File: src/rtl/rv6_mem_pkg.sv
// Shared memory-side definitions for the rv6 data cache and its refill engine.
// Line geometry, bus burst-length width and refill FSM encoding live here.
package rv6_mem_pkg;

   localparam int DMEM_LINE    = 256;
   localparam int DMEM_BLK_LEN = 59;
   localparam int DMEM_BEATS   = DMEM_LINE / 64;
   localparam int BUS_LEN_W    = 8;

   // S_HOLD is reserved and never entered.
   typedef enum logic [2:0] {
      S_IDLE = 3'd0,
      S_REQ  = 3'd1,
      S_BEAT = 3'd2,
      S_DONE = 3'd3,
      S_HOLD = 3'd4
   } refill_state_t;

endpackage

File: src/rtl/dmem_refill.sv
// Data-cache line refill: one burst read of BEATS 64-bit beats per request,
// assembled into a full line and returned with a single valid pulse.
module dmem_refill
   import rv6_mem_pkg::*;
#(
   parameter int LINE    = DMEM_LINE,
   parameter int BLK_LEN = DMEM_BLK_LEN,
   parameter int BEATS   = LINE / 64
) (
   input  logic                 clk,
   input  logic                 rst,
   input  logic [BLK_LEN-1:0]   b_addr_d,
   input  logic                 b_rd_d,
   output logic [LINE-1:0]      b_rdata_d,
   output logic                 b_dv_d,
   output logic                 b_err_d,
   output logic [63:0]          m_addr,
   output logic [BUS_LEN_W-1:0] m_len,
   output logic                 m_req,
   input  logic                 m_ack,
   input  logic [63:0]          m_rdata,
   input  logic                 m_rvalid,
   input  logic                 m_rerr
);

   localparam int OFF   = $clog2(LINE / 8);
   localparam int CNT_W = $clog2(BEATS);

   refill_state_t state_q;
   refill_state_t state_d;

   logic [BLK_LEN-1:0] blk_q;
   logic [CNT_W-1:0]   cnt_q;
   logic               err_q;
   logic               abort_q;
   logic [LINE-1:0]    line_q;

   logic beat;
   logic last;
   logic busy;

   assign beat = (state_q == S_BEAT) && m_rvalid;
   assign last = (cnt_q == CNT_W'(BEATS - 1));
   assign busy = (state_q == S_REQ) || (state_q == S_BEAT);

   always_ff @(posedge clk) begin
      if (rst) begin
         state_q <= S_IDLE;
      end else begin
         state_q <= state_d;
      end
   end

   always_ff @(posedge clk) begin
      if (rst) begin
         blk_q   <= '0;
         cnt_q   <= '0;
         err_q   <= 1'b0;
         abort_q <= 1'b0;
      end else begin
         if ((state_q == S_IDLE) && b_rd_d) begin
            blk_q   <= b_addr_d;
            cnt_q   <= '0;
            err_q   <= 1'b0;
            abort_q <= 1'b0;
         end
         if (beat) begin
            cnt_q <= cnt_q + 1'b1;
            err_q <= err_q | m_rerr;
         end
         // A dropped request still drains the burst; only the pulse is lost.
         if (busy && !b_rd_d) begin
            abort_q <= 1'b1;
         end
      end
   end

   always_ff @(posedge clk) begin
      if (!rst && beat) begin
         line_q[64*cnt_q +: 64] <= m_rdata;
      end
   end

   always_comb begin
      state_d = state_q;
      m_req   = 1'b0;
      m_addr  = '0;
      b_dv_d  = 1'b0;
      b_err_d = 1'b0;
      unique case (state_q)
         S_IDLE: begin
            if (b_rd_d) begin
               state_d = S_REQ;
            end
         end
         S_REQ: begin
            m_req  = 1'b1;
            m_addr = 64'({blk_q, {OFF{1'b0}}});
            if (m_ack) begin
               state_d = S_BEAT;
            end
         end
         S_BEAT: begin
            if (beat && last) begin
               state_d = S_DONE;
            end
         end
         S_DONE: begin
            b_dv_d  = !abort_q;
            b_err_d = !abort_q && err_q;
            state_d = S_IDLE;
         end
         default: begin
            state_d = S_IDLE;
         end
      endcase
   end

   assign m_len     = BUS_LEN_W'(BEATS - 1);
   assign b_rdata_d = line_q;

endmodule
File: config.mk
export PLATFORM = asap7
export DESIGN_NAME = dmem_refill
export DESIGN_NICKNAME = d
export VERILOG_FILES = /design/src/rtl/rv6_mem_pkg.sv /design/src/rtl/dmem_refill.sv
export SDC_FILE = /design/constraint.sdc
export NUM_CORES = 1
export LEC_CHECK = 0
export BUFFER_PORTS_ARGS = -buffer_cell BUFx3_ASAP7_75t_R
export CAP_MARGIN = 25
export CORE_ASPECT_RATIO = 0.8
export CORE_MARGIN = 1
export CORE_UTILIZATION = 50
export CORNER = TC
export CTS_CLUSTER_SIZE = 20
export DETAILED_ROUTE_END_ITERATION = 8
export PLACE_DENSITY = 0.79
export SLEW_MARGIN = 25
export SYNTH_ARGS = -nofsm -noshare
export SYNTH_HDL_FRONTEND = slang
export SYNTH_SLANG_ARGS = --single-unit
File: constraint.sdc
# times in ps, capacitances in fF
create_clock -name clk -period 262 [get_ports clk]
set_input_delay 52.4 -clock clk [delete_from_list [all_inputs] [get_ports clk]]
set_output_delay 52.4 -clock clk [all_outputs]
set_load 5 [all_outputs]
==> results of run 1 <==
## sequential cells by signal, summed over array words and instances (netlist names)
register   count
abort_q        1
cnt_q          2
err_q          1
blk_q         59
b_rdata_d    256
state_q        2
## tightest hold or removal path, delay by kind of cell
family          cells  cell delay (ps)
buf+inv             2               32
compound gates      1               30
## layout make-up
cell class / instances / area [sq um]
tap: 124 / 3.62
clock buffer: 64 / 9.07
sequential: 321 / 93.6
inverter: 264 / 11.6
timing repair buffer: 848 / 90.3
tie: 13 / 0.569
clock inverter: 1 / 0.0729
fill: 1130 / 63.2
multi-input combinational: 721 / 82.4
## power breakdown
group          leakage (uW)  internal [uW]  switching [uW]
registers            0.0697           1670             139
logic                 0.283            516             490
clock network        0.0118            629             521
## synth_stat cells (all sizes together) (2+ instances only)
| cell type | n | area share (%) |
|---|---|---|
| OA21 | 67 | 3.8 |
| AND2 | 4 | 0.19 |
| AO21 | 194 | 9.4 |
| AND4 | 2 | 0.11 |
| AND3 | 4 | 0.19 |
| DFFHQN | 321 | 52 |
| NOR2 | 255 | 12 |
| NAND2 | 126 | 6.2 |
| OR3 | 2 | 0.097 |
| OA211 | 61 | 3.9 |
| BUF | 96 | 4.9 |
| INV | 264 | 6.4 |
## layout by cell type, fill, tap and decap left out
master and n:
AOI21x1_ASAP7_75t_R 1, BUFx8_ASAP7_75t_R 34, DFFHQNx2_ASAP7_75t_R 1, AND2x2_ASAP7_75t_R 3, INVx2_ASAP7_75t_R 1, NAND2x1_ASAP7_75t_R 43, AO32x1_ASAP7_75t_R 1, AND3x1_ASAP7_75t_R 3
BUFx12f_ASAP7_75t_R 76, BUFx4_ASAP7_75t_R 18, DFFHQNx1_ASAP7_75t_R 320, OR5x2_ASAP7_75t_R 1, NAND2x2_ASAP7_75t_R 83, AND3x4_ASAP7_75t_R 1, AND4x2_ASAP7_75t_R 2, AND2x4_ASAP7_75t_R 1
TIEHIx1_ASAP7_75t_R 2, OR4x1_ASAP7_75t_R 1, BUFx4f_ASAP7_75t_R 27, OAI21x1_ASAP7_75t_R 1, NOR2x2_ASAP7_75t_R 191, OA21x2_ASAP7_75t_R 67, NOR2x1_ASAP7_75t_R 64, INVx1_ASAP7_75t_R 262
NAND3x2_ASAP7_75t_R 1, INVx3_ASAP7_75t_R 2, OA211x2_ASAP7_75t_R 61, BUFx10_ASAP7_75t_R 2, OR3x1_ASAP7_75t_R 2, BUFx16f_ASAP7_75t_R 6, BUFx6f_ASAP7_75t_R 64, BUFx2_ASAP7_75t_R 239
BUFx3_ASAP7_75t_R 445, TIELOx1_ASAP7_75t_R 11, AO21x1_ASAP7_75t_R 194, BUFx24_ASAP7_75t_R 1
## per-stage QoR
stage / cell area (sq um) / total power, uW / setup WS (ps)
floorplan: 181 / 2320 / 15.4
global placement: 221 / 2590 / 4.68
detailed placement: 221 / 2600 / -0.726
CTS: 251 / 3790 / -71.5
global route: 291 / 4040 / -88.8
finish: 291 / 3960 / -82.0
## path summary, 6_finish.rpt
path | from | endpoint | slack [ps] | cells past startpoint
setup / recovery | state_q[1] | m_addr[41] | -82 | 5
hold / removal | b_addr_d[24] | blk_q[24] | 4 | 3
setup reg to reg | state_q[1] | b_rdata_d[57] | -55 | 8
hold reg to reg | b_rdata_d[31] | b_rdata_d[31] | 66 | 2
## per-layer routing
layer,track usage [%],part of all wire (%)
M7,0,0
M6,0,0
M5,3.96,5.0
M4,6.03,15
M3,24.2,49
M2,26.5,31
## cells by family (layout without fill, tap and decap cells)
logic type	after synthesis	count (layout)	synth area share, %
AO/OA/AOI/OAI	325	325	17.4
buffers and inverters	360	1177	11.3
flip-flops	321	321	52.0
other	2	13	0.0486
AND/OR/NAND/NOR	396	396	19.3
## what timing repair did
action / CTS / global route
hold buffers: 191 / 37
setup buffers: 8 / 42
pin swaps: 3 / 16
gates cloned: 6 / 68
resized for setup: 117 / 461
hold endpoints to repair: 319 / 42
setup endpoints to repair: 62 / 376
==> metrics list, run 1 <==
* Final layout net count: 2335
- The tree is rooted in a BUFx4_ASAP7_75t_R.
* Distinct cells, synth: 24
- Routability-driven placement finished with a final weighted congestion of 0.581.
- Standard-cell rows: 62
- The clock drives 321 sinks.
* Leakage dissipation: 0.365 uW
- In the finished design, the share of the clock period the worst path needs comes to 131%.
- DR WL M3: 3000 um
* Initial drt markers: 357
- Fin Setup TNS: -14331 ps
- VDD sags by at most 0.00942 V.
- On the worst path, the slowest cell contributes a delay of 72 ps.
- The signal on the critical path passes through NAND2x2 > BUFx12f > BUFx12f > NOR2x2 > BUFx6f.
* First-pass GRT wire length: 7100 um
* Tmin final: 344 ps
* Relative max-transition margin: 59.3%
- CTS clock-pin slew for the worst setup and hold paths: 19 ps
- Timing would allow up to 2.91 GHz.
- Unrepaired setup endpoints after global routing: true
- Counting stages on the worst path, the most repeated cell is BUFx12f_ASAP7_75t_R.
- The mapped netlist covers 180 sq um.
- Wires add up to 6090 um.
- The floorplan step defined a die boundary enclosing 441 sq um.
* Largest buffer count on any clock path: 3
- Kind of end point of the critical path: output port
- For the worst setup path, the data arrival time is 292 ps.
- In this run the remaining antenna-violating nets after routing total 0.
- Max Fanout on Critical Path: 8
* M4 WL post-DR: 887 um
- Cell count after placement: 1942
- Clk_skew: 7.02 ps
- The clock reaches the later pin of the worst-skew pair after 96 ps.
- H-tree levels: 2
* Total routed wire length on the M2 layer: 1900 um
- The run finished, with violations left.
* Maximum number of pins on one net before global-route repair: 71
* Setup CP Type: flip-flop to output port
- The number of antenna diodes in the final layout is 0.
- TritonCTS clock tree: built
- Summing the sequential cell areas from Yosys gives 52.0% of the chip area.
- Die X: 23.2 um
- The initial utilization of the core area, before any placement, comes to 50.8%.
- Across all setup checks in the final design, the least slack found is -82.0 ps.
- Via count of the first global-routing pass: 13500
* Total global-route track usage: 12.4%
* Number of register bits inferred by synthesis: 321
- DRC viols: 0
- Transition time of the tightest slew-check pin: 130 ps
- Count of buffers inserted at the top-level ports: 446
- Number of warnings printed during yosys synthesis: 1
- Max-cap violations in this run came to 0.
- The region available for standard cell placement spans 354 sq um.
- Final hold violations: 0
* Final core utilization: 82.2%
- Buffers & Inverters on Critical Path: 3
- Post-route insts no fill: 2356
- Flip-flop cell with the highest count after synthesis: DFFHQNx1_ASAP7_75t_R
- Delay-heaviest family, CP: buffers and inverters
* Remaining global-route overflow: 0
- Setup violations remaining at the end of the flow were counted as 379.
- Counting flops with an async set or reset pin after synthesis yields a share of 0%.
* Hold Crit Class: input port to flip-flop
- Compared with the post-synthesis result, the final layout area differs by 61.6%.
* Wirelength per Cell: 2.58 um
- The final reports fail on negative setup slack.
- Number of detailed-routing iterations run before antenna repair: 4
* Required time of the worst setup path: 210 ps
- Count of pins over their slew limit: 0
* Type of element launching the critical path: flip-flop
- Average cell area after synthesis: 0.128 sq um
- Post-Synthesis Cells: 1404
* Share of final-layout standard cells stronger than drive strength 1: 59.5%
- Count of boundary I/O pins: 460
- In this run, CTS created clock tree buffers numbering 37.
* Vias after detailed routing: 16000
- Per-cell via count in the routed design: 6.80
- Summed over all nets, the half-perimeter wirelength after detailed placement is 3240 um.
* Slowest cell on crit path: DFFHQNx2_ASAP7_75t_R
- Die boundary height: 19.0 um
- Across all hold checks on the routed design, the worst slack comes to 4.35 ps.
- Dividing total power by cell area gives a power density of 13600 nW/um^2.
Note: power is estimated with default switching activity, not from simulation.
==> inputs of run 2 (changes only) <==
--- a/config.mk
+++ b/config.mk
@@ -14,6 +14,7 @@
 export CTS_CLUSTER_SIZE = 20
 export DETAILED_ROUTE_END_ITERATION = 8
 export PLACE_DENSITY = 0.79
+export SKIP_CTS_REPAIR_TIMING = 1
 export SLEW_MARGIN = 25
 export SYNTH_ARGS = -nofsm -noshare
 export SYNTH_HDL_FRONTEND = slang
==> metrics list, run 2 (synthesis results as in run 1) <==
- The flow ran to the end, but the final reports show violations.
- Violations in the final reports: negative setup slack
- Most common library cell in the layout ignoring fill and taps: BUFx3_ASAP7_75t_R
- Counting the buffers created by CTS gives 37.
- Sequential group share of total power: 46.7%
* Area Growth Syn to Fin: 47.9%
- For this run, design rule violations remaining after detail routing come to 0.
- Kind of end point of the critical path: output port
- Pin placement for this block handled 460 I/O pins.
- Total global-route track usage: 11.1%
- Transition time of the tightest slew-check pin: 147 ps
* Total routed wire length on the M2 layer: 1770 um
* Worst setup slack after layout: -78.9 ps
- From left edge to right edge, the die measures 23.2 um.
- Combinational cells account for 23.5% of the total power.
* Die area: 441 sq um
* Root Driver: BUFx4_ASAP7_75t_R
* Starting density of the core: 50.8%
- The tightest min-delay check is of the input port to flip-flop type.
- No sink is reached through more buffers than the 3 on the longest clock path.
- Part of the power in the clock network: 29.8%
- Placed instance area: 221 sq um
- After detailed routing, the average wire length per cell comes to 2.25 um.
* Clk_skew: 5.72 ps
- Summed over all nets, wire length on M4 after detailed routing comes to 763 um.
* Max_cap viols: 0
* Final RePlAce weighted congestion: 0.581
- Setup CP Type: flip-flop to output port
* Ratio of total power to cell area: 14300 nW/um^2
- Half-perimeter wire length after placement: 3240 um
- Crit path arrival time: 288 ps
- Net Switching: 1070 uW
- Setup slack on the worst flop-to-flop path: -58 ps
- Cell count after placement: 1942
* Final layout net count: 2298
* Switching portion of total power: 28.1%
* Core box area: 354 sq um
* Max Fanout on Critical Path: 27
* Post-route insts no fill: 2319
- After the first detailed-routing iteration, the DRC count stood at 390.
- Final hold violations: 0
- Detailed-route wire length: 5220 um
- For the worst setup path, the data required time is 210 ps.
- Via count of the first global-routing pass: 12200
* Final core utilization: 75.2%
- With fillers left out, the area of the finished cells amounts to 266 sq um.
- Worst vdd ir: 0.00902 V
* Per-cell via count in the routed design: 6.56
- Clock-pin slew was measured on the worst setup and hold paths at 15 ps.
- Count of buffers inserted at the top-level ports: 446
- Setup repair after global routing could not meet its margin everywhere.
- Tmin final: 341 ps
- Top achievable clock speed: 2.93 GHz
- The worst setup path is launched from a flip-flop.
- After detailed routing, the M3 layer carries 2400 um of wire.
* Final hold slack: 6.39 ps
- Standard-cell rows: 62
* Final critical-path share of the clock period: 130%
- The clock reaches the later pin of the worst-skew pair after 94 ps.
* Commonest cells after routing, fill and taps aside: BUFx3_ASAP7_75t_R, DFFHQNx1_ASAP7_75t_R, INVx1_ASAP7_75t_R, BUFx2_ASAP7_75t_R, NOR2x1_ASAP7_75t_R
* Diodes inserted: 0
* Maximum number of pins on one net before global-route repair: 71
- First-pass GRT wire length: 6360 um
* Top Layer Used: M5
- Vias after detailed routing: 15200
- The analysis attributes to cell leakage a power of 0.313 uW.
- Cells with a size suffix above 1 make up 49.3% of the layout.
* Flip-flop count of the largest register after layout: 256
* TritonCTS clock tree: built
* H-tree levels: 2
- The final max-slew violation count was 0.
- Summed over all layers, the global routing overflow is 0.
- The first detailed-routing pass took 4 iterations.
- Headroom to the max-slew limit came out at 54.1%.
- Die boundary height: 19.0 um
* Internal Pwr Total: 2740 uW
- Clock tree synthesis found a total of 321 sinks.
* Final Setup Violations: 366
- The detail route stage leaves a number of antenna-violating nets equal to 0.
[run 2: cell type report]
cell class	count	area, sq um
Fill cell	1411	87.9
Timing Repair Buffer	811	77.6
Tie cell	13	0.569
Sequential cell	321	93.6
Clock inverter	1	0.0729
Tap cell	124	3.62
Multi-Input combinational cell	721	70.3
Inverter	264	11.6
Clock buffer	64	9.07
[run 2: power groups by stage]
stage	sequential [uW]	combinational [uW]	clock, uW
floorplan	1800	521	0
global placement	1810	782	0
detailed placement	1810	789	0
CTS	1770	791	1140
global route	1790	924	1190
finish	1780	896	1140
[run 2: final timing paths]
kind | startpoint | end | depth (start not counted)
worst max register to register | state_q[1] | b_rdata_d[62] | 9
worst max-delay path | state_q[1] | m_addr[44] | 4
worst min register to register | b_rdata_d[60] | b_rdata_d[60] | 2
worst min-delay path | b_addr_d[32] | blk_q[32] | 3
[run 2: critical path, stage by stage (launching register included)]
cell and delay (ps):
DFFHQNx2_ASAP7_75t_R 73, NAND2x2_ASAP7_75t_R 28, BUFx12f_ASAP7_75t_R 28, NOR2x1_ASAP7_75t_R 20, BUFx3_ASAP7_75t_R 28
[run 2: through the flow]
step           power (uW)  TNS [ps]  setup slack, ps
2_1_floorplan        2320         0             15.4
3_3_place_gp         2590         0             4.68
3_5_place_dp         2600     -2.83           -0.726
4_1_cts              3700     -6018             -105
5_1_grt              3900    -15203            -85.0
6_report             3820    -12775            -78.9
[run 2: routing by layer]
metal | vias up | global-route usage (%)
M1 | 5795 | -
M2 | 7834 | 23.8
M3 | 1245 | 19.9
M4 | 328 | 7.03
M5 | 0 | 4.22
M6 | 0 | 0
M7 | - | 0
==> inputs of run 3 (changes only) <==
--- a/config.mk
+++ b/config.mk
@@ -9,11 +9,11 @@
 export CAP_MARGIN = 25
 export CORE_ASPECT_RATIO = 0.8
 export CORE_MARGIN = 1
-export CORE_UTILIZATION = 50
+export CORE_UTILIZATION = 52
 export CORNER = TC
 export CTS_CLUSTER_SIZE = 20
 export DETAILED_ROUTE_END_ITERATION = 8
-export PLACE_DENSITY = 0.79
+export PLACE_DENSITY = 0.82
 export SKIP_CTS_REPAIR_TIMING = 1
 export SLEW_MARGIN = 25
 export SYNTH_ARGS = -nofsm -noshare
==> metrics list, run 3 (synthesis results as in run 1) <==
- Maximum single-stage delay on the critical path: 59 ps
- Most common library cell in the layout ignoring fill and taps: BUFx3_ASAP7_75t_R
- Maximum number of pins on one net before global-route repair: 63
* Later-pin clock latency in the skew report: 95 ps
* Kind of end point of the critical path: output port
- Via count of the first global-routing pass: 12600
* H-tree levels: 2
- In the final layout, flip-flops and latches occupy 93.6 sq um.
- Max_cap viols: 0
- Share of final-layout standard cells stronger than drive strength 1: 51.3%
- Hold Crit Class: input port to flip-flop
- Ratio of total power to cell area: 14400 nW/um^2
- After detailed placement, the total cell area comes to 223 sq um.
- Clk_skew: 6.66 ps
- The count of cells in the finished layout, fillers not included, comes to 2338.
* Standard-cell rows: 61
* Half-perimeter wire length after placement: 3270 um
* Leakage dissipation: 0.320 uW
* Final RePlAce weighted congestion: 0.577
- In the global route stage, M2 resource usage came out at 26.3%.
- ANT nets after route: 0
- Worst setup slack after layout: -77.2 ps
- The routed layout has 15700 vias.
- Initial drt markers: 370
- In the final layout, the multi-input gates occupy 72.4 sq um.
- The final max-slew violation count is 0.
- First-pass GRT wire length: 6470 um
- VDD sags by at most 0.00959 V.
- Diodes inserted: 0
* Final critical-path share of the clock period: 129%
- Slowest cell on crit path: DFFHQNx1_ASAP7_75t_R
* DRC viols: 0
* Per-cell via count in the routed design: 6.71
- Once the floorplan was initialized, standard cells occupied 52.8% of the core.
- Based on the critical path, the design can be clocked at up to 2.95 GHz.
- Data on the critical path arrives at its endpoint at 287 ps.
- Total power of the final layout: 3920 uW
* Violations in the final reports: negative setup slack
- Final hold violations: 0
- The routed design could run at a clock period as short as 339 ps.
- The worst pin sits at a relative slew slack of 59.6%.
- Post-route standard cell area excluding fillers: 272 sq um
- The filler cells instantiated in the layout total 1208.
- The die is 22.8 um wide.
- Measured along the y axis, the die boundary spans 18.6 um.
- Flip-flop count of the largest register after layout: 256
* Max Fanout on Critical Path: 10
* Final Setup Violations: 330
- CTS clock-pin slew for the worst setup and hold paths: 15 ps
- Critical path cell sequence: INVx2 > NAND2x2 > BUFx3 > BUFx6f > NOR2x1 > BUFx3
- Remaining global-route overflow: 0
- The floorplan step defined a die boundary enclosing 425 sq um.
- The tree is rooted in a BUFx4_ASAP7_75t_R.
- Setup CP Type: flip-flop to output port
* Final layout net count: 2319
* Core box area: 342 sq um
- The first detailed-routing pass took 4 iterations.
* Required time of the worst setup path: 210 ps
* Count of buffers inserted at the top-level ports: 446
- For the pin with the worst max-slew slack, the measured transition is 129 ps.
* TritonCTS clock tree: built
* Fin Setup TNS: -9979 ps
- Cell count after placement: 1955
- Worst Setup Slack post-DPL: -12.0 ps
- Global routing used 11.6% of the available tracks across all layers.
- Relative to the synthesized area, the layout overhead comes to 50.7%.
- Wirelength per Cell: 2.38 um
- The run finished, with violations left.
* Unrepaired setup endpoints after global routing: true
- Clock tree synthesis found a total of 321 sinks.
- M3 GRT Util: 20.7%
- Counting along the longest clock path gives a buffer depth of 3.
- The final layout contains routed wiring with a total length of 5560 um.
* Commonest cells after routing, fill and taps aside: BUFx3_ASAP7_75t_R, DFFHQNx1_ASAP7_75t_R, BUFx2_ASAP7_75t_R, INVx1_ASAP7_75t_R, AO21x1_ASAP7_75t_R
* M4 Use GR: 6.51%
- The number of clock buffers added by TritonCTS is 38.
- Pin placement for this block handled 460 I/O pins.
* Most congested layer reported by global routing: M2
- Crit-path most repeated cell: BUFx3_ASAP7_75t_R
- Type of element launching the critical path: flip-flop
[run 3: area by class of cell]
class                   instances  area share [%]
clock buffers                  66            3.55
flip-flops and latches        321            34.5
multi-input cells             721            26.6
inverters                     264            4.26
tie cells                      13           0.209
repair buffers                831            29.6
well taps                     122            1.31
[run 3: worst max-delay path: cells and delay by family, from the launching register on]
family	cells	cell delay (ps)
buffers and inverters	4	92
DFF	1	59
and+or+nand+nor	2	36
[run 3: power by group]
group,switching (uW),internal [uW],leakage [uW]
logic,464,470,0.238
registers,119,1670,0.0697
clock network,518,677,0.0126
total,1100,2820,0.320
[run 3: per-stage QoR]
stage	hold WS (ps)	utilization, %
after CTS	-32.6	68.2
after detailed placement	65.4	65.3
final	7.90	79.5
after global placement	66.1	65.3
after global routing	0.263	79.5
after floorplan	47.1	-
[run 3: layer usage]
metal  vias up  routed length [um]
M7           -                   0
M6           0                   0
M5           0                 264
M4         326                 841
M3        1476                2630
M2        8048                1820
M1        5836                   -
[run 3: worst paths after layout]
kind                  from            end  slack, ps  cells after the start
max             state_q[0]     m_addr[22]        -77                      6
min                    rst       cnt_q[1]          8                      4
max reg2reg     state_q[0]  b_rdata_d[29]        -46                      9
min reg2reg  b_rdata_d[61]  b_rdata_d[61]         66                      2
